This design was run with a modified .lib file in place of the original IHP SG13G2 PDK's. Gate delays, capacitances and power were changed (see the excerpt below), so these are not the results of the original IHP SG13G2. The PDK's .lef, .gds and wire RC files are unchanged.

## src/rtl/pipe_stage_reg.sv

```systemverilog
// -----------------------------------------------------------------------------
// pipe_stage_reg
//
// Generic inter-stage pipeline register for the five-stage core. One instance
// sits between each pair of stages and carries the packed stage bundle
// (instruction, PC, control fields) as an opaque DATA_W-bit payload.
//
// Features:
//   * valid/ready handshake on both sides so a stage can stall its upstream.
//   * i_flush empties the stage and leaves a bubble (NOP_VALUE) on o_data.
//   * SKID_EN=1 adds a second (skid) entry so o_ready comes straight from a
//     register and the ready chain between stages is broken every stage.
//     SKID_EN=0 keeps a single entry and passes ready through combinationally.
//   * Saturating count of cycles in which a valid payload was held back by
//     the downstream stage.
//
// Parameters:
//   DATA_W     payload width
//   NOP_VALUE  payload driven whenever an entry is empty (addi x0,x0,0)
//   SKID_EN    1: two entries, registered o_ready; 0: one entry
//   CNT_W      width of the stall counter
//
// Ports:
//   clk          core clock
//   reset        synchronous, active-high reset
//   i_valid      upstream has a payload
//   o_ready      this stage can accept a payload
//   i_data       upstream payload (held stable while i_valid & !o_ready)
//   o_valid      downstream payload is valid
//   i_ready      downstream accepts the payload
//   o_data       downstream payload (NOP_VALUE when empty)
//   i_flush      discard all held entries
//   o_count      occupancy, 0..2
//   o_stall_cnt  saturating count of stalled cycles
// -----------------------------------------------------------------------------
module pipe_stage_reg #(
    parameter int unsigned        DATA_W    = 32,
    parameter logic [DATA_W-1:0]  NOP_VALUE = 32'h0000_0013,
    parameter bit                 SKID_EN   = 1'b1,
    parameter int unsigned        CNT_W     = 16
) (
    input  logic              clk,
    input  logic              reset,

    input  logic              i_valid,
    output logic              o_ready,
    input  logic [DATA_W-1:0] i_data,

    output logic              o_valid,
    input  logic              i_ready,
    output logic [DATA_W-1:0] o_data,

    input  logic              i_flush,
    output logic [1:0]        o_count,
    output logic [CNT_W-1:0]  o_stall_cnt
);

    // Encoding is chosen so the state value is the occupancy itself.
    typedef enum logic [1:0] {
        ST_EMPTY = 2'd0,
        ST_ONE   = 2'd1,
        ST_TWO   = 2'd2
    } state_t;

    state_t              r_state;
    logic [DATA_W-1:0]   r_main;      // entry M, always the head of the queue
    logic [DATA_W-1:0]   r_skid;      // entry S, only ever used when SKID_EN=1
    logic [CNT_W-1:0]    r_stall_cnt;

    logic                w_valid;
    logic                w_ready;
    logic                w_push;
    logic                w_pop;
    logic                w_stall;

    // -------------------------------------------------------------------------
    // Handshake
    // -------------------------------------------------------------------------
    assign w_valid = (r_state != ST_EMPTY);

    generate
        if (SKID_EN) begin : g_skid_ready
            // Registered ready: only the state flops feed it, so the upstream
            // stage never sees a path from the downstream i_ready.
            assign w_ready = (r_state != ST_TWO);
        end else begin : g_pass_ready
            // NOTE: with one entry the stage can only take a new payload in
            // the same cycle as the old one leaves, so ready must look at
            // i_ready combinationally to keep one transfer per cycle.
            assign w_ready = !w_valid || i_ready;
        end
    endgenerate

    assign w_push  = i_valid && w_ready;
    assign w_pop   = w_valid && i_ready;

    // A flushed cycle is a redirect, not a back-pressure stall.
    assign w_stall = w_valid && !i_ready && !i_flush;

    // -------------------------------------------------------------------------
    // State, storage and stall counter
    // -------------------------------------------------------------------------
    // NOTE: all state below is updated with non-blocking assignments so every
    // branch reads the pre-edge values of r_state/r_main/r_skid; a blocking
    // update of r_main before r_skid is read would break the TWO->ONE shift.
    always_ff @(posedge clk) begin
        if (reset) begin
            // NOTE: both payload entries are reset, not just the state, because
            // an empty entry must read back as NOP_VALUE on o_data.
            r_state     <= ST_EMPTY;
            r_main      <= NOP_VALUE;
            r_skid      <= NOP_VALUE;
            r_stall_cnt <= '0;
        end else begin
            // Saturating counter; flush does not clear it.
            if (w_stall && (r_stall_cnt != '1)) begin
                r_stall_cnt <= r_stall_cnt + CNT_W'(1);
            end

            if (i_flush) begin
                // A same-cycle push is dropped; a same-cycle pop has already
                // been presented on o_data/o_valid and completes normally.
                r_state <= ST_EMPTY;
                r_main  <= NOP_VALUE;
                r_skid  <= NOP_VALUE;
            end else begin
                case (r_state)
                    ST_EMPTY: begin
                        if (w_push) begin
                            r_state <= ST_ONE;
                            r_main  <= i_data;
                        end
                    end

                    ST_ONE: begin
                        if (w_push && w_pop) begin
                            // Old head leaves, new payload takes its place.
                            r_main <= i_data;
                        end else if (w_push && SKID_EN) begin
                            // Head stays put; new payload queues behind it.
                            r_state <= ST_TWO;
                            r_skid  <= i_data;
                        end else if (w_pop) begin
                            r_state <= ST_EMPTY;
                            r_main  <= NOP_VALUE;
                        end
                    end

                    ST_TWO: begin
                        // o_ready is low here, so only a pop can happen.
                        if (w_pop) begin
                            r_state <= ST_ONE;
                            r_main  <= r_skid;
                            r_skid  <= NOP_VALUE;
                        end
                    end

                    default: begin
                        r_state <= ST_EMPTY;
                        r_main  <= NOP_VALUE;
                        r_skid  <= NOP_VALUE;
                    end
                endcase
            end
        end
    end

    // -------------------------------------------------------------------------
    // Outputs
    // -------------------------------------------------------------------------
    assign o_valid     = w_valid;
    assign o_ready     = w_ready;
    assign o_data      = r_main;
    assign o_count     = r_state;
    assign o_stall_cnt = r_stall_cnt;

endmodule

```

## config.mk

```make
export PLATFORM = ihp-sg13g2
export DESIGN_NAME = pipe_stage_reg
export DESIGN_NICKNAME = d
export VERILOG_FILES = /design/src/rtl/pipe_stage_reg.sv
export SDC_FILE = /design/constraint.sdc
export NUM_CORES = 1
export LEC_CHECK = 0
export BUFFER_PORTS_ARGS = -buffer_cell sg13g2_buf_2
export CORE_AREA = 20 20 133 136
export DETAILED_ROUTE_END_ITERATION = 6
export DIE_AREA = 0 0 153 156
export LIB_FILES = /design/modified/sg13g2_stdcell_typ_1p20V_25C.lib
export PLACE_DENSITY = 0.92
export SLEW_MARGIN = 20
export SYNTH_ARGS = -nofsm -noshare
export SYNTH_HDL_FRONTEND = slang
export SYNTH_SLANG_ARGS = --single-unit
```

## constraint.sdc

```tcl
create_clock -name clk -period 4.7 [get_ports clk]
set_clock_uncertainty 0.1 [all_clocks]
set_input_delay 0.705 -clock clk [delete_from_list [all_inputs] [get_ports clk]]
set_output_delay 0.705 -clock clk [all_outputs]
set_load 0.02 [all_outputs]
```

## ihp-sg13g2_excerpts/config.mk

```make
# Excerpt of ihp-sg13g2/config.mk
# A value set with ?= is a default, which the design's own settings replace.
export DONT_USE_CELLS += \
sg13g2_lgcp_1 \
sg13g2_sighold \
sg13g2_slgcp_1 \
sg13g2_dfrbp_2
export MIN_ROUTING_LAYER    ?= Metal2
export MAX_ROUTING_LAYER    ?= Metal5
```

## ihp-sg13g2_excerpts/tech.lef

```lef
# Excerpt of ihp-sg13g2/lef/sg13g2_tech.lef
LAYER Metal1
  TYPE ROUTING ;
  DIRECTION HORIZONTAL ;
  PITCH 0.42 ;
  WIDTH 0.16 ;
END Metal1
LAYER Metal2
  TYPE ROUTING ;
  DIRECTION VERTICAL ;
  PITCH 0.48 ;
  WIDTH 0.20 ;
END Metal2
LAYER Metal3
  TYPE ROUTING ;
  DIRECTION HORIZONTAL ;
  PITCH 0.42 ;
  WIDTH 0.20 ;
END Metal3
LAYER Metal4
  TYPE ROUTING ;
  DIRECTION VERTICAL ;
  PITCH 0.48 ;
  WIDTH 0.20 ;
END Metal4
LAYER Metal5
  TYPE ROUTING ;
  DIRECTION HORIZONTAL ;
  PITCH 0.42 ;
  WIDTH 0.20 ;
END Metal5
# Excerpt of ihp-sg13g2/lef/sg13g2_stdcell.lef
SITE CoreSite
  CLASS CORE ;
  SIZE 0.48 BY 3.78 ;
END CoreSite
```

## ihp-sg13g2_excerpts/setRC.tcl

```tcl
# Excerpt of ihp-sg13g2/setRC.tcl
# Resistance in kohm and capacitance in pF, per um of wire. Final timing uses extracted values instead.
set_layer_rc -layer Metal2 -resistance 2.53519E-03 -capacitance 1.69121E-04
set_layer_rc -layer Metal3 -resistance 1.54329E-03 -capacitance 1.82832E-04
set_layer_rc -layer Metal4 -resistance 6.31424E-04 -capacitance 1.66454E-04
set_layer_rc -layer Metal5 -resistance 6.84051E-04 -capacitance 8.57431E-05
set_wire_rc -signal -resistance 2.07259E-03 -capacitance 1.73072E-04
set_wire_rc -clock -resistance 2.48603E-03 -capacitance 1.44812E-04
```

## ihp-sg13g2_excerpts/modified/cells.lib

```liberty
/* modified .lib: these are not the original PDK's values */
/* An excerpt, not the whole library; the values are the modified ones that the flow read. Cells:
   for some kinds of gate, the type with the most total area after synthesis of run 1. It also
   covers part of the worst setup path after synthesis of run 1. Some of that path's arcs have their
   delay table, with only the index points near the path's slews and loads. Further tables are
   examples, with their first few index points only. Other cells, attributes and tables are omitted.
   */
/* /design/modified/sg13g2_stdcell_typ_1p20V_25C.lib (modified) */
library (sg13g2_stdcell_typ_1p20V_25C) {
  delay_model : table_lookup;
  capacitive_load_unit (1,pf);
  leakage_power_unit : "1pW";
  time_unit : "1ns";
  voltage_unit : "1V";
  input_threshold_pct_fall : 50;
  input_threshold_pct_rise : 50;
  nom_voltage : 1.2;
  output_threshold_pct_fall : 50;
  output_threshold_pct_rise : 50;
  slew_lower_threshold_pct_fall : 20;
  slew_lower_threshold_pct_rise : 20;
  slew_upper_threshold_pct_fall : 80;
  slew_upper_threshold_pct_rise : 80;
  power_lut_template (POWER_7x7ds1) {
    variable_1 : input_transition_time;
    variable_2 : total_output_net_capacitance;
  }
  lu_table_template (TIMING_DELAY_7x7ds1) {
    variable_1 : input_net_transition;
    variable_2 : total_output_net_capacitance;
  }
  power_lut_template (passive_POWER_7x1ds1) {
    variable_1 : input_transition_time;
  }
  cell (sg13g2_a21oi_1) {
    area : 9.072;
    cell_leakage_power : 73.2653;
    pin (Y) {
      direction : "output";
      function : "!((A1*A2)+B1)";
      timing () {
        related_pin : "A1";
        timing_sense : negative_unate;
        timing_type : combinational;
        cell_rise (TIMING_DELAY_7x7ds1) {
          index_1 ("0.0186, 0.0966, 0.174");
          index_2 ("0.001, 0.0234");
          values ( \
            "0.0722417, 0.275203", \
            "0.111878, 0.325189", \
            "0.133574, 0.367216" \
          );
        }
      }
    }
    pin (A1) {
      direction : "input";
      capacitance : 0.00343587;
      rise_capacitance : 0.00340395;
      fall_capacitance : 0.00346779;
    }
    pin (A2) {
      direction : "input";
      capacitance : 0.00347642;
      rise_capacitance : 0.00352923;
      fall_capacitance : 0.0034236;
    }
    pin (B1) {
      direction : "input";
      capacitance : 0.00328125;
      rise_capacitance : 0.00336163;
      fall_capacitance : 0.00320088;
    }
  }
  cell (sg13g2_and2_1) {
    area : 9.072;
    cell_leakage_power : 129.353;
    pin (X) {
      direction : "output";
      function : "(A*B)";
      timing () {
        related_pin : "A";
        timing_sense : positive_unate;
        timing_type : combinational;
        cell_rise (TIMING_DELAY_7x7ds1) {
          index_1 ("0.0186, 0.0966, 0.174");
          index_2 ("0.001, 0.0234, 0.039");
          values ( \
            "0.0722643, 0.147239, 0.194876", \
            "0.107351, 0.183387, 0.23094", \
            "0.130376, 0.207313, 0.255112" \
          );
        }
      }
      internal_power () {
        related_pin : "B";
        rise_power (POWER_7x7ds1) {
          index_1 ("0.0186, 0.0966, 0.174");
          index_2 ("0.001, 0.0234, 0.039");
          values ( \
            "0.00977392, 0.0102773, 0.0102803", \
            "0.00946556, 0.0099162, 0.0100367", \
            "0.00940939, 0.00978503, 0.00982851" \
          );
        }
      }
    }
    pin (A) {
      direction : "input";
      capacitance : 0.00231373;
      rise_capacitance : 0.00231538;
      fall_capacitance : 0.00231207;
    }
    pin (B) {
      direction : "input";
      capacitance : 0.00230787;
      rise_capacitance : 0.00235644;
      fall_capacitance : 0.00225929;
    }
  }
  cell (sg13g2_buf_1) {
    area : 7.2576;
    cell_leakage_power : 104.801;
    pin (X) {
      direction : "output";
      function : "A";
    }
    pin (A) {
      direction : "input";
      capacitance : 0.00185598;
      rise_capacitance : 0.00188004;
      fall_capacitance : 0.00183192;
    }
  }
  cell (sg13g2_buf_8) {
    area : 23.5872;
    pin (X) {
      direction : "output";
      function : "A";
      timing () {
        related_pin : "A";
        timing_sense : positive_unate;
        timing_type : combinational;
        cell_fall (TIMING_DELAY_7x7ds1) {
          index_1 ("0.0186, 0.0966");
          index_2 ("0.001, 0.1872");
          values ( \
            "0.06178, 0.126012", \
            "0.098194, 0.163612" \
          );
        }
      }
    }
    pin (A) {
      direction : "input";
      capacitance : 0.00702394;
      rise_capacitance : 0.00714126;
      fall_capacitance : 0.00690663;
    }
  }
  cell (sg13g2_dfrbpq_1) {
    area : 48.9888;
    cell_leakage_power : 382.887;
    pin (Q) {
      direction : "output";
      function : "IQ";
      timing () {
        related_pin : "CLK";
        timing_sense : non_unate;
        timing_type : rising_edge;
        cell_rise (TIMING_DELAY_7x7ds1) {
          index_1 ("0.0186, 0.0966");
          index_2 ("0.001, 0.0234, 0.039");
          values ( \
            "0.214147, 0.303532, 0.362875", \
            "0.26562, 0.355792, 0.415294" \
          );
        }
      }
    }
    pin (CLK) {
      direction : "input";
      capacitance : 0.00246502;
      rise_capacitance : 0.00264272;
      fall_capacitance : 0.00225769;
      internal_power () {
        rise_power (passive_POWER_7x1ds1) {
          index_1 ("0.0186, 0.0966");
          values ( \
            "0.00994212, 0.00959445" \
          );
        }
      }
    }
    pin (D) {
      direction : "input";
      capacitance : 0.00126346;
      rise_capacitance : 0.00125448;
      fall_capacitance : 0.00127245;
    }
    pin (RESET_B) {
      direction : "input";
      capacitance : 0.00452713;
      rise_capacitance : 0.00453597;
      fall_capacitance : 0.00451976;
    }
    ff (IQ,IQN) {
      clear : "RESET_B'";
      clocked_on : "CLK";
      next_state : "D";
    }
  }
  cell (sg13g2_inv_1) {
    area : 5.4432;
    cell_leakage_power : 50.4026;
    pin (Y) {
      direction : "output";
      function : "!(A)";
      timing () {
        related_pin : "A";
        timing_sense : negative_unate;
        timing_type : combinational;
        cell_rise (TIMING_DELAY_7x7ds1) {
          index_1 ("0.0186, 0.0966");
          index_2 ("0.001, 0.0234, 0.039");
          values ( \
            "0.0191252, 0.0789541, 0.119167", \
            "0.0370451, 0.118462, 0.160278" \
          );
        }
      }
    }
    pin (A) {
      direction : "input";
      capacitance : 0.00237998;
      rise_capacitance : 0.00242294;
      fall_capacitance : 0.00233704;
    }
  }
  cell (sg13g2_mux2_1) {
    area : 18.144;
    cell_leakage_power : 167.511;
    pin (X) {
      direction : "output";
      function : "(!S*A0)+(S*A1)";
      timing () {
        related_pin : "A0";
        timing_sense : positive_unate;
        timing_type : combinational;
        cell_rise (TIMING_DELAY_7x7ds1) {
          index_1 ("0.0186, 0.0966");
          index_2 ("0.001, 0.0234, 0.039");
          values ( \
            "0.0723191, 0.136964, 0.177597", \
            "0.104828, 0.169777, 0.210499" \
          );
        }
      }
      internal_power () {
        related_pin : "S";
        rise_power (POWER_7x7ds1) {
          index_1 ("0.0186, 0.0966");
          index_2 ("0.001, 0.0234");
          values ( \
            "0.00880447, 0.00917365", \
            "0.00871587, 0.00906633" \
          );
        }
      }
    }
    pin (A0) {
      direction : "input";
      capacitance : 0.00272494;
      rise_capacitance : 0.00276655;
      fall_capacitance : 0.00268332;
    }
    pin (A1) {
      direction : "input";
      capacitance : 0.00282692;
      rise_capacitance : 0.00286836;
      fall_capacitance : 0.00278547;
    }
    pin (S) {
      direction : "input";
      capacitance : 0.0049493;
      rise_capacitance : 0.00499466;
      fall_capacitance : 0.00490395;
    }
  }
  cell (sg13g2_nand4_1) {
    area : 10.8864;
    cell_leakage_power : 102.56;
    pin (Y) {
      direction : "output";
      function : "!(A*B*C*D)";
      timing () {
        related_pin : "B";
        timing_sense : negative_unate;
        timing_type : combinational;
        cell_fall (TIMING_DELAY_7x7ds1) {
          index_1 ("0.174, 0.3294");
          index_2 ("0.001, 0.0234");
          values ( \
            "0.128245, 0.34587", \
            "0.157806, 0.407179" \
          );
        }
      }
    }
    pin (A) {
      direction : "input";
      capacitance : 0.00255522;
      rise_capacitance : 0.0025832;
      fall_capacitance : 0.00252723;
    }
    pin (B) {
      direction : "input";
      capacitance : 0.0026792;
      rise_capacitance : 0.00276521;
      fall_capacitance : 0.00259318;
    }
    pin (C) {
      direction : "input";
      capacitance : 0.00269587;
      rise_capacitance : 0.00279319;
      fall_capacitance : 0.00259855;
    }
    pin (D) {
      direction : "input";
      capacitance : 0.00266941;
      rise_capacitance : 0.00277793;
      fall_capacitance : 0.0025609;
    }
  }
  cell (sg13g2_nor2_1) {
    area : 7.2576;
    cell_leakage_power : 53.071;
    pin (Y) {
      direction : "output";
      function : "!(A+B)";
    }
    pin (A) {
      direction : "input";
      capacitance : 0.00234132;
      rise_capacitance : 0.00231938;
      fall_capacitance : 0.00236327;
    }
    pin (B) {
      direction : "input";
      capacitance : 0.00224768;
      rise_capacitance : 0.00230443;
      fall_capacitance : 0.00219091;
    }
  }
  cell (sg13g2_nor2_2) {
    area : 10.8864;
    pin (Y) {
      direction : "output";
      function : "!(A+B)";
      timing () {
        related_pin : "A";
        timing_sense : negative_unate;
        timing_type : combinational;
        cell_rise (TIMING_DELAY_7x7ds1) {
          index_1 ("0.0186, 0.0966, 0.174");
          index_2 ("0.001, 0.0234");
          values ( \
            "0.0689406, 0.185855", \
            "0.109774, 0.239571", \
            "0.130533, 0.281278" \
          );
        }
      }
    }
    pin (A) {
      direction : "input";
      capacitance : 0.00446856;
      rise_capacitance : 0.00443335;
      fall_capacitance : 0.00450376;
    }
    pin (B) {
      direction : "input";
      capacitance : 0.00431533;
      rise_capacitance : 0.00442836;
      fall_capacitance : 0.00420228;
    }
  }
  cell (sg13g2_nor3_1) {
    area : 9.072;
    pin (Y) {
      direction : "output";
      function : "!(A+B+C)";
      timing () {
        related_pin : "B";
        timing_sense : negative_unate;
        timing_type : combinational;
        cell_fall (TIMING_DELAY_7x7ds1) {
          index_1 ("0.174, 0.3294, 0.6408");
          index_2 ("0.001, 0.0234");
          values ( \
            "0.124926, 0.277734", \
            "0.161831, 0.370753", \
            "0.21007, 0.50624" \
          );
        }
      }
    }
    pin (A) {
      direction : "input";
      capacitance : 0.00231845;
      rise_capacitance : 0.002287;
      fall_capacitance : 0.0023499;
    }
    pin (B) {
      direction : "input";
      capacitance : 0.00232714;
      rise_capacitance : 0.00231974;
      fall_capacitance : 0.00233455;
    }
    pin (C) {
      direction : "input";
      capacitance : 0.00223205;
      rise_capacitance : 0.00229166;
      fall_capacitance : 0.00217243;
    }
  }
  cell (sg13g2_nor4_1) {
    area : 10.8864;
    pin (Y) {
      direction : "output";
      function : "!(A+B+C+D)";
      timing () {
        related_pin : "B";
        timing_sense : negative_unate;
        timing_type : combinational;
        cell_rise (TIMING_DELAY_7x7ds1) {
          index_1 ("0.0966, 0.174, 0.3294");
          index_2 ("0.001, 0.0234, 0.039");
          values ( \
            "0.238061, 0.707187, 1.02891", \
            "0.267391, 0.743944, 1.06634", \
            "0.308763, 0.814112, 1.13804" \
          );
        }
      }
    }
    pin (A) {
      direction : "input";
      capacitance : 0.0022998;
      rise_capacitance : 0.00227335;
      fall_capacitance : 0.00232624;
    }
    pin (B) {
      direction : "input";
      capacitance : 0.00231231;
      rise_capacitance : 0.00230528;
      fall_capacitance : 0.00231933;
    }
    pin (C) {
      direction : "input";
      capacitance : 0.00228869;
      rise_capacitance : 0.00229935;
      fall_capacitance : 0.00227803;
    }
    pin (D) {
      direction : "input";
      capacitance : 0.00218109;
      rise_capacitance : 0.00225183;
      fall_capacitance : 0.00211036;
    }
  }
  cell (sg13g2_o21ai_1) {
    area : 9.072;
    cell_leakage_power : 86.1152;
    pin (Y) {
      direction : "output";
      function : "!((A1+A2)*B1)";
      timing () {
        related_pin : "A1";
        timing_sense : negative_unate;
        timing_type : combinational;
        cell_rise (TIMING_DELAY_7x7ds1) {
          index_1 ("0.0186, 0.0966");
          index_2 ("0.001, 0.0234");
          values ( \
            "0.108283, 0.362276", \
            "0.154464, 0.414772" \
          );
        }
      }
    }
    pin (A1) {
      direction : "input";
      capacitance : 0.0032704;
      rise_capacitance : 0.00336025;
      fall_capacitance : 0.00318055;
    }
    pin (A2) {
      direction : "input";
      capacitance : 0.00324038;
      rise_capacitance : 0.00342171;
      fall_capacitance : 0.00305905;
    }
    pin (B1) {
      direction : "input";
      capacitance : 0.00311334;
      rise_capacitance : 0.00320063;
      fall_capacitance : 0.00302605;
    }
  }
  cell (sg13g2_or2_1) {
    area : 9.072;
    cell_leakage_power : 108.001;
    pin (X) {
      direction : "output";
      function : "(A+B)";
      timing () {
        related_pin : "A";
        timing_sense : positive_unate;
        timing_type : combinational;
        cell_rise (TIMING_DELAY_7x7ds1) {
          index_1 ("0.0186, 0.0966");
          index_2 ("0.001, 0.0234, 0.039");
          values ( \
            "0.064258, 0.139469, 0.188982", \
            "0.106625, 0.182432, 0.232006" \
          );
        }
      }
    }
    pin (A) {
      direction : "input";
      capacitance : 0.00207375;
      rise_capacitance : 0.00206581;
      fall_capacitance : 0.00208168;
    }
    pin (B) {
      direction : "input";
      capacitance : 0.00192958;
      rise_capacitance : 0.00197313;
      fall_capacitance : 0.00188603;
    }
  }
  cell (sg13g2_tiehi) {
    area : 7.2576;
    cell_leakage_power : 62.7114;
    pin (L_HI) {
      direction : "output";
      function : "1";
    }
  }
}
```

The following results are with the modified .lib, not the original.
* Yosys cells after proc, flatten, opt, wreduce, memory -nomap -nowiden *
Cells that the tools add are included.

word-level totals
  ROM bits = 0
  input port bits = 37
  output and inout port bits = 52
  bits in latches = 0
  memories = 0
  memory bits (writable) = 0
  flip-flop bits (word level) = 82

cells by class
  add/subtract/negate cells = 1
  bitwise gates (word level) = 1
  $lt $le $gt $ge = 0
  shift-type cells = 0
  equal/unequal tests = 11
  $mul = 0
  div/mod/pow operators = 0
  muxes and demuxes = 14
  reductions and logical operators = 14

operators with widths
  kind                   count
  $mux 32                6
  $pmux 32 s3            2
  $add 16x1->16 const B  1
  $ne 16x16->1 const B   1
  $reduce_and 4->1       3
  $mux 2                 5
  $ne 2x2->1 const B     5
  $ne 3x3->1 const B     3
  $logic_and 1x1->1      6
  $pmux 2 s3             1
  $eq 2x1->1 const B     1
  $eq 2x2->1 const B     1
  $logic_not 1->1        2
  $logic_not 2->1        1
  $reduce_bool 2->1      1
  $reduce_or 2->1        1
  $not 1->1              1

* Longest topological paths before layout *
Gate-level depths: netlist of run 1.

  word-level depth = 6
  gate-level depth with buffers = 7
  depth with buffers taken out = 4

* Worst setup path after synthesis of run 1 *
No wires, ideal clock.

  path kind = in2reg
  start = in i_ready
  end = reg r_stall_cnt[11] (netlist: o_stall_cnt[11])
  slack = 2,625 ps
  stages on the path = 5
  arrival = 1,762 ps
  buffers on the path = 1
  data required time = 4,387 ps
  library setup time = 213 ps
  path through = buf_8 nor2_2 nand4_1 nor4_1 nor3_1

between the ends
  longest elaborated chain between the ends = 4

ends and longest elaborated chain
  what                             RTL line  source
  start, declared                  50        input logic i_ready,
  $logic_not 1->1                  98        assign w_stall = w_valid && !i_ready && !i_flush;
  $logic_and 1x1->1 (2 in series)  98
  $logic_and 1x1->1                116       if (w_stall && (r_stall_cnt != '1)) begin
  end signal, assigned             117       r_stall_cnt <= r_stall_cnt + CNT_W'(1);
  end, declared                    68        logic [CNT_W-1:0] r_stall_cnt;

No other way between the ends.
A chain may end at the register's enable or synchronous reset.

* Worst setup path in the final report of run 1 *
  start = in i_flush
  end = reg r_main[24] (netlist: o_data[24])

between the ends
  longest elaborated chain between the ends = 1

ends and longest elaborated chain
  what                       RTL line  source
  start, declared            53        input logic i_flush,
  $reduce_or 2->1 (no line)  -
  end signal, assigned       131       r_main <= i_data;
  end signal, assigned       138       r_main <= i_data;
  end signal, assigned       153       r_main <= r_skid;
  end, declared              66        logic [DATA_W-1:0] r_main;

No other way between the ends.

* Use of the excerpt's cells after synthesis of run 1 *
cells by type
  library cell      count  area (µm²)
  dfrbpq_1          82     4,017.1
  mux2_1            33     598.8
  and2_1            61     553.4
  o21ai_1           42     381.0
  a21oi_1           38     344.7
  buf_1             30     217.7
  nor2_1            17     123.4
  nand4_1           7      76.2
  inv_1             12     65.3
  nor3_1            7      63.5
  nor4_1            4      43.5
  or2_1             3      27.2
  buf_8             1      23.6
  nor2_2            1      10.9
  tiehi             1      7.3
  other types (17)  80     891.5
  total             419    7,445.1

* Cell delays on the worst setup path before layout of run 1 *
No wires, ideal clock.

start of the path
  path kind = in2reg
  input arrival = 0.7050 ns

arc by arc
  library cell  timing arc  transitions   slew at the input (ns)  fanout  load capacitance (pF)  arc delay (ns)  output arrival (ns)
  buf_8         A -> X      fall -> fall  0.0000                  10      0.0283                 0.0625          0.7675
  nor2_2        A -> Y      fall -> rise  0.0250                  8       0.0213                 0.1793          0.9468
  nand4_1       B -> Y      rise -> fall  0.1831                  5       0.0120                 0.2375          1.1843
  nor4_1        B -> Y      fall -> rise  0.1987                  2       0.0073                 0.4096          1.5939
  nor3_1        B -> Y      rise -> fall  0.3533                  1       0.0013                 0.1682          1.7620

at the end point
  arrival = 1.7620 ns
  data required time = 4.3873 ns
  slack = 2.6253 ns

The following results are with the modified .lib, not the original.
==> results of run 1 <==
[final cells by class]
class                      count  area [um2]  area share [%]
clock buffer                  17         392            4.20
clock inverter                14        76.2           0.817
inverter                      12        65.3           0.700
multi-input combinational    291        3100            33.2
sequential                    82        4020            43.0
tie                           82         595            6.38
timing repair buffer         128        1090            11.7
[worst max-delay path: cells and delay by family]
kind / cells / cell delay, ps
buffers and inverters: 5 / 760
and+or+nand+nor: 1 / 430
AOI/OAI and AO/OA: 2 / 260
[metal layers]
layer   up-vias  wire length (um)
Metal1     1879                 -
Metal2     1659              8150
Metal5        -                48
Metal4        5               616
Metal3       96              6460
[how the worst max path moves through the flow]
stage	from	endpoint	slack, ps	cells past startpoint
2_1_floorplan	i_ready	o_stall_cnt[11]	2630	5
3_3_place_gp	i_valid	o_data[24]	2320	6
3_5_place_dp	i_flush	o_data[24]	2240	8
4_1_cts	i_flush	o_data[24]	2560	8
5_1_grt	o_stall_cnt[7]	o_stall_cnt[3]	2410	4
6_report	i_flush	o_data[24]	2550	8
[kinds of logic (layout without fill, tap and decap cells)]
logic type / Yosys count / count (layout) / share of synthesized area, %
simple gates: 137 / 137 / 17.4
compound gates: 121 / 121 / 16.1
flops: 82 / 82 / 54.0
buf+inv: 45 / 171 / 4.36
mux: 33 / 33 / 8.04
other cells: 1 / 82 / 0.0975
[Yosys cell counts, types with 2 or more instances]
cell,n,area [um2]
a21oi_1,38,345
nand2_1,4,29.0
or2_1,3,27.2
nand3_1,8,72.6
nor3_2,2,32.7
nand2b_1,8,72.6
buf_2,2,18.1
or3_1,2,25.4
a21o_1,4,50.8
a22oi_1,31,336
mux2_1,33,599
dfrbpq_1,82,4020
nor2_1,17,123
o21ai_1,42,381
nor2b_1,5,45.4
inv_1,12,65.3
and2_1,61,553
a221oi_1,5,72.6
nor3_1,7,63.5
nand4_1,7,76.2
and4_1,3,43.5
nor4_1,4,43.5
buf_1,30,218
[sequential cells by signal, summed over array words and instances, names as in the netlist]
signal,cells
o_count,2
o_data,32
o_stall_cnt,16
r_skid,32
[power by group]
group | switching [mW] | internal, mW | total (mW)
registers | 0.00552 | 0.860 | 0.866
clock network | 0.171 | 0.321 | 0.491
logic | 0.0642 | 0.0427 | 0.107
total | 0.240 | 1.22 | 1.46
==> impl_metrics.py, run 1 <==
metrics = {
    "timing": {
        "drv_fanout": 1,
        "setup_viol": 0,
        "period_needed_ps": 2150,
        "fmax_ghz": 0.465,
        "slew_headroom_pct": 71.7,
        "whs_ps": 334,
        "slew_viol_final": 0,
        "timing.final.ws_setup_ps": 2550,
        "finalCritPeriodShare_pct": 45.7,
        "fin_setup_tns_ps": 0,
        "finalHoldViolations": 0,
        "worstMarginPinSlew_ps": 711,
        "rsz0062_at_grt": "false",
    },
    "critical_path": {
        "required_ps": 4710,
        "path_cells": "buf_2 -> nor2_1 -> buf_1 -> buf_1 -> buf_1 -> buf_1 -> o21ai_1 -> a21oi_1",
        "worst-setup-path-type": "in -> reg",
        "slowest_delay_ps": 430,
        "startpoint_type": "input pin",
        "crit_fanout": 8,
        "cpMostUsedCell": "buf_1",
        "reg2reg_slack_ps": 2620,
        "worstReg2RegEnd": "o_stall_cnt[2]",
        "critical_path.slowest_cell": "nor2_1",
        "rr_worst_depth": 4,
        "arrival_ps": 2150,
        "end_kind": "flip-flop",
        "rr_startpoint": "o_stall_cnt[7]",
    },
    "grt": {
        "metal3_usage_pct": 12.8,
        "use_metal4_pct": 0.253,
        "grtUsagemetal2_pct": 23.2,
        "grt_pass1_vias": 3668,
        "grt_use_total_pct": 8.72,
        "grt_antenna_before_repair": 0,
        "grt_max_degree": 17,
        "grt-busiest-layer": "Metal2",
        "grt-ovfl-total": 0,
        "grt_pass1_wl_mm": 23.5,
    },
    "hold_path": {
        "hold_path_depth": 2,
        "worst_hold_path.endpoint": "o_stall_cnt[15]",
        "hold_class": "reg -> reg",
        "min_from": "o_stall_cnt[15]",
    },
    "clock_network": {
        "cts.sinks": 82,
        "path_clk_slew_ps": 30,
        "ctsResizeCount": 0,
        "clk_path_buf_depth": 2,
        "cts_root_buffer": "buf_4",
        "post-cts-setup-buffers": 0,
        "clock_latency_ps": 300,
        "h-tree-depth": 4,
        "cts_made_buffers": 17,
        "cts_hold_buf": 0,
        "cts_tree": "built",
    },
    "drt": {
        "drtAntennaViolNets": 0,
        "route.detailed.drc": 0,
        "vias": 3639,
        "drt-initial-drc-count": 204,
        "wl_mm": 15.3,
        "firstDrtPassIters": 4,
        "avgViaCountPerCell": 5.81,
        "wl_per_cell_um": 24.4,
    },
    "synth": {
        "yosys_warnings": 1,
        "avgSynthCellArea_um2": 17.8,
        "syn_area_um2": 7450,
        "synth_flop_cell": "dfrbpq_1",
        "seq_area_frac_synth_pct": 54.0,
        "ys_types": 32,
        "ys_ff_latch": 82,
        "synth_cells": 419,
    },
    "cells_and_area": {
        "nets": 651,
        "fin_cells": 626,
        "final_common_cell": "buf_2",
        "postLayoutCellArea_um2": 9330,
        "post_route_cells_drive_above_1_share_pct": 17.7,
        "final_util_pct": 75.5,
        "nFillCells": 533,
        "area_delta_synth_final_pct": 25.3,
        "antennaDiodeCount": 0,
        "final_cell_mix": "buf_2 (88), dfrbpq_1 (82), tiehi (82), and2_1 (61), o21ai_1 (42)",
    },
    "run_status": {
        "status": "finished, violations left",
        "violations": "fanout limit",
    },
    "power": {
        "vdd_ir_drop_max_mv": 2.13,
        "finalPower_mw": 1.46,
        "power.leakage_nw": 238,
        "power.density_nw_per_um2": 157,
    },
    "placed_design": {
        "globalplace.congestion": 0.544,
        "place_area_um2": 8860,
        "placedCellCount": 595,
        "place_ws_ps": 2240,
        "io_buffers": 88,
        "dpl.hpwl_mm": 11.8,
    },
    "die": {
        "start_util_pct": 60.2,
        "rows": 29,
        "top_level_ports": 89,
        "die_area_um2": 23900,
        "taps": 0,
        "die_h_um": 156,
        "chipWidth_um": 153,
        "core_area_um2": 12400,
    },
    "run": {
        "cap_violations": 0,
    },
}
(Power assumes the default switching activity.)
==> run 2, diff against run 1 <==
- CORE_AREA: 20 20 133 136 -> 20 20 138 141
- DIE_AREA: 0 0 153 156 -> 0 0 158 161
- PLACE_DENSITY: 0.92 -> 0.86
- clock period: 4.7 -> 2 ns (I/O delays scaled with it)
The following results are with the modified .lib, not the original.
==> impl_metrics.py, run 2 (synthesized netlist as in run 1, its figures left out) <==
metrics = {
    "timing": {
        "worstMarginPinSlew_ps": 449,
        "setup_viol": 0,
        "fin_setup_tns_ps": 0,
        "finalCritPeriodShare_pct": 91.0,
        "drv_fanout": 1,
        "period_needed_ps": 1820,
        "slew_headroom_pct": 82.1,
        "whs_ps": 213,
        "finalHoldViolations": 0,
        "slew_viol_final": 0,
        "fmax_ghz": 0.550,
        "rsz0062_at_grt": "false",
    },
    "run": {
        "cap_violations": 0,
    },
    "run_status": {
        "violations": "fanout limit",
        "status": "finished, violations left",
    },
    "clock_network": {
        "cts_root_buffer": "buf_4",
        "clk_path_buf_depth": 2,
        "h-tree-depth": 4,
        "cts_tree": "built",
        "cts.sinks": 82,
        "clock_latency_ps": 300,
        "path_clk_slew_ps": 30,
        "cts_made_buffers": 17,
        "post-cts-setup-buffers": 0,
    },
    "drt": {
        "wl_metal3_mm": 6.62,
        "vias": 3651,
        "dr_wl_metal4_um": 545,
        "avgViaCountPerCell": 5.73,
        "drt-initial-drc-count": 170,
        "route.detailed.drc": 0,
        "wl_metal2_mm": 8.13,
        "drtAntennaViolNets": 0,
        "wl_per_cell_um": 24.0,
        "firstDrtPassIters": 4,
        "wl_mm": 15.3,
    },
    "grt": {
        "grt_pass1_wl_mm": 24.4,
        "grt_pass1_vias": 3816,
        "grt-ovfl-total": 0,
        "grt_max_degree": 17,
        "grt_antenna_before_repair": 0,
        "grt_use_total_pct": 8.37,
    },
    "power": {
        "finalPower_mw": 3.45,
        "vdd_ir_drop_max_mv": 7.16,
        "power.leakage_nw": 326,
        "power.density_nw_per_um2": 366,
    },
    "critical_path": {
        "end_kind": "flip-flop",
        "slowest_delay_ps": 490,
        "required_ps": 1980,
        "worst-setup-path-type": "reg -> reg",
        "startpoint_type": "flip-flop",
        "critical_path.slowest_cell": "nor4_1",
        "crit_fanout": 6,
        "arrival_ps": 1800,
        "path_cells": "and4_1 -> nand4_1 -> nor4_1 -> nor3_1",
    },
    "cells_and_area": {
        "ff_latch_area_um2": 4020,
        "final_cell_mix": "buf_2 (93), dfrbpq_1 (82), tiehi (82), and2_1 (61), buf_1 (46)",
        "final_common_cell": "buf_2",
        "area_delta_synth_final_pct": 26.6,
        "post_route_cells_drive_above_1_share_pct": 18.4,
        "nets": 662,
        "multi_input_area_um2": 3100,
        "antennaDiodeCount": 0,
        "nFillCells": 646,
    },
    "placed_design": {
        "io_buffers": 88,
        "dpl.hpwl_mm": 11.9,
        "globalplace.congestion": 0.514,
    },
    "die": {
        "start_util_pct": 54.0,
        "core_area_um2": 13800,
        "die_h_um": 161,
        "die_area_um2": 25400,
        "top_level_ports": 89,
        "taps": 0,
        "rows": 31,
        "chipWidth_um": 158,
    },
    "hold_path": {
        "hold_class": "in -> reg",
    },
}
-- run 2: cell types whose count changed in the layout (fill, tap and decap cells not counted) --
cell and delta:
buf_1 +6, buf_2 +5, nor3_2 +1, nor3_1 -1
-- run 2: final timing paths --
check / startpoint / endpoint / slack (ps) / cells past startpoint
setup / recovery: o_stall_cnt[1] / o_stall_cnt[11] / 180 / 4
hold / removal: i_data[4] / o_data[4] / 210 / 3
setup reg to reg: o_stall_cnt[1] / o_stall_cnt[11] / 180 / 4
hold reg to reg: o_data[1] / o_data[1] / 330 / 2
-- run 2: metal layers --
metal	part of all wire, %	vias to the layer above	GRT usage, %
Metal1	-	1900	-
Metal3	43	111	12.6
Metal5	0	-	0
Metal4	3.6	0	0.106
Metal2	53	1640	21.8
-- run 2: per-stage QoR --
step	cells	setup WS, ps	utilization (%)	cell area [um2]
floorplan	500	195	-	8030
global placement	606	271	65.0	8950
detailed placement	606	152	65.0	8950
CTS	637	117	68.3	9420
global route	637	33.3	68.4	9430
finish	637	180	68.4	9430
-- run 2: cell type report --
class                   instances  share of cell area, %
inverters                      12                  0.693
multi-input cells             291                   32.9
clock buffers                  17                   4.16
repair buffers                139                   12.5
clock inverters                14                  0.808
flip-flops and latches         82                   42.6
tie cells                      82                   6.31
-- run 2: where the power goes --
part           internal, mW  switching, mW
Sequential             2.02         0.0129
Clock                 0.754          0.406
Combinational         0.104          0.150
Total                  2.88          0.569
-- run 2: worst max-delay path, delay by kind of cell, from the launching register on --
family           cells  cell delay (ps)
and+or+nand+nor      4             1180
DFF                  1              320
-- run 2: what timing repair did --
item,4_1_cts,5_1_grt
hold endpoints to repair,0,0
hold buffers,0,0
resized for setup,0,2
endpoints found under the setup margin,0,2
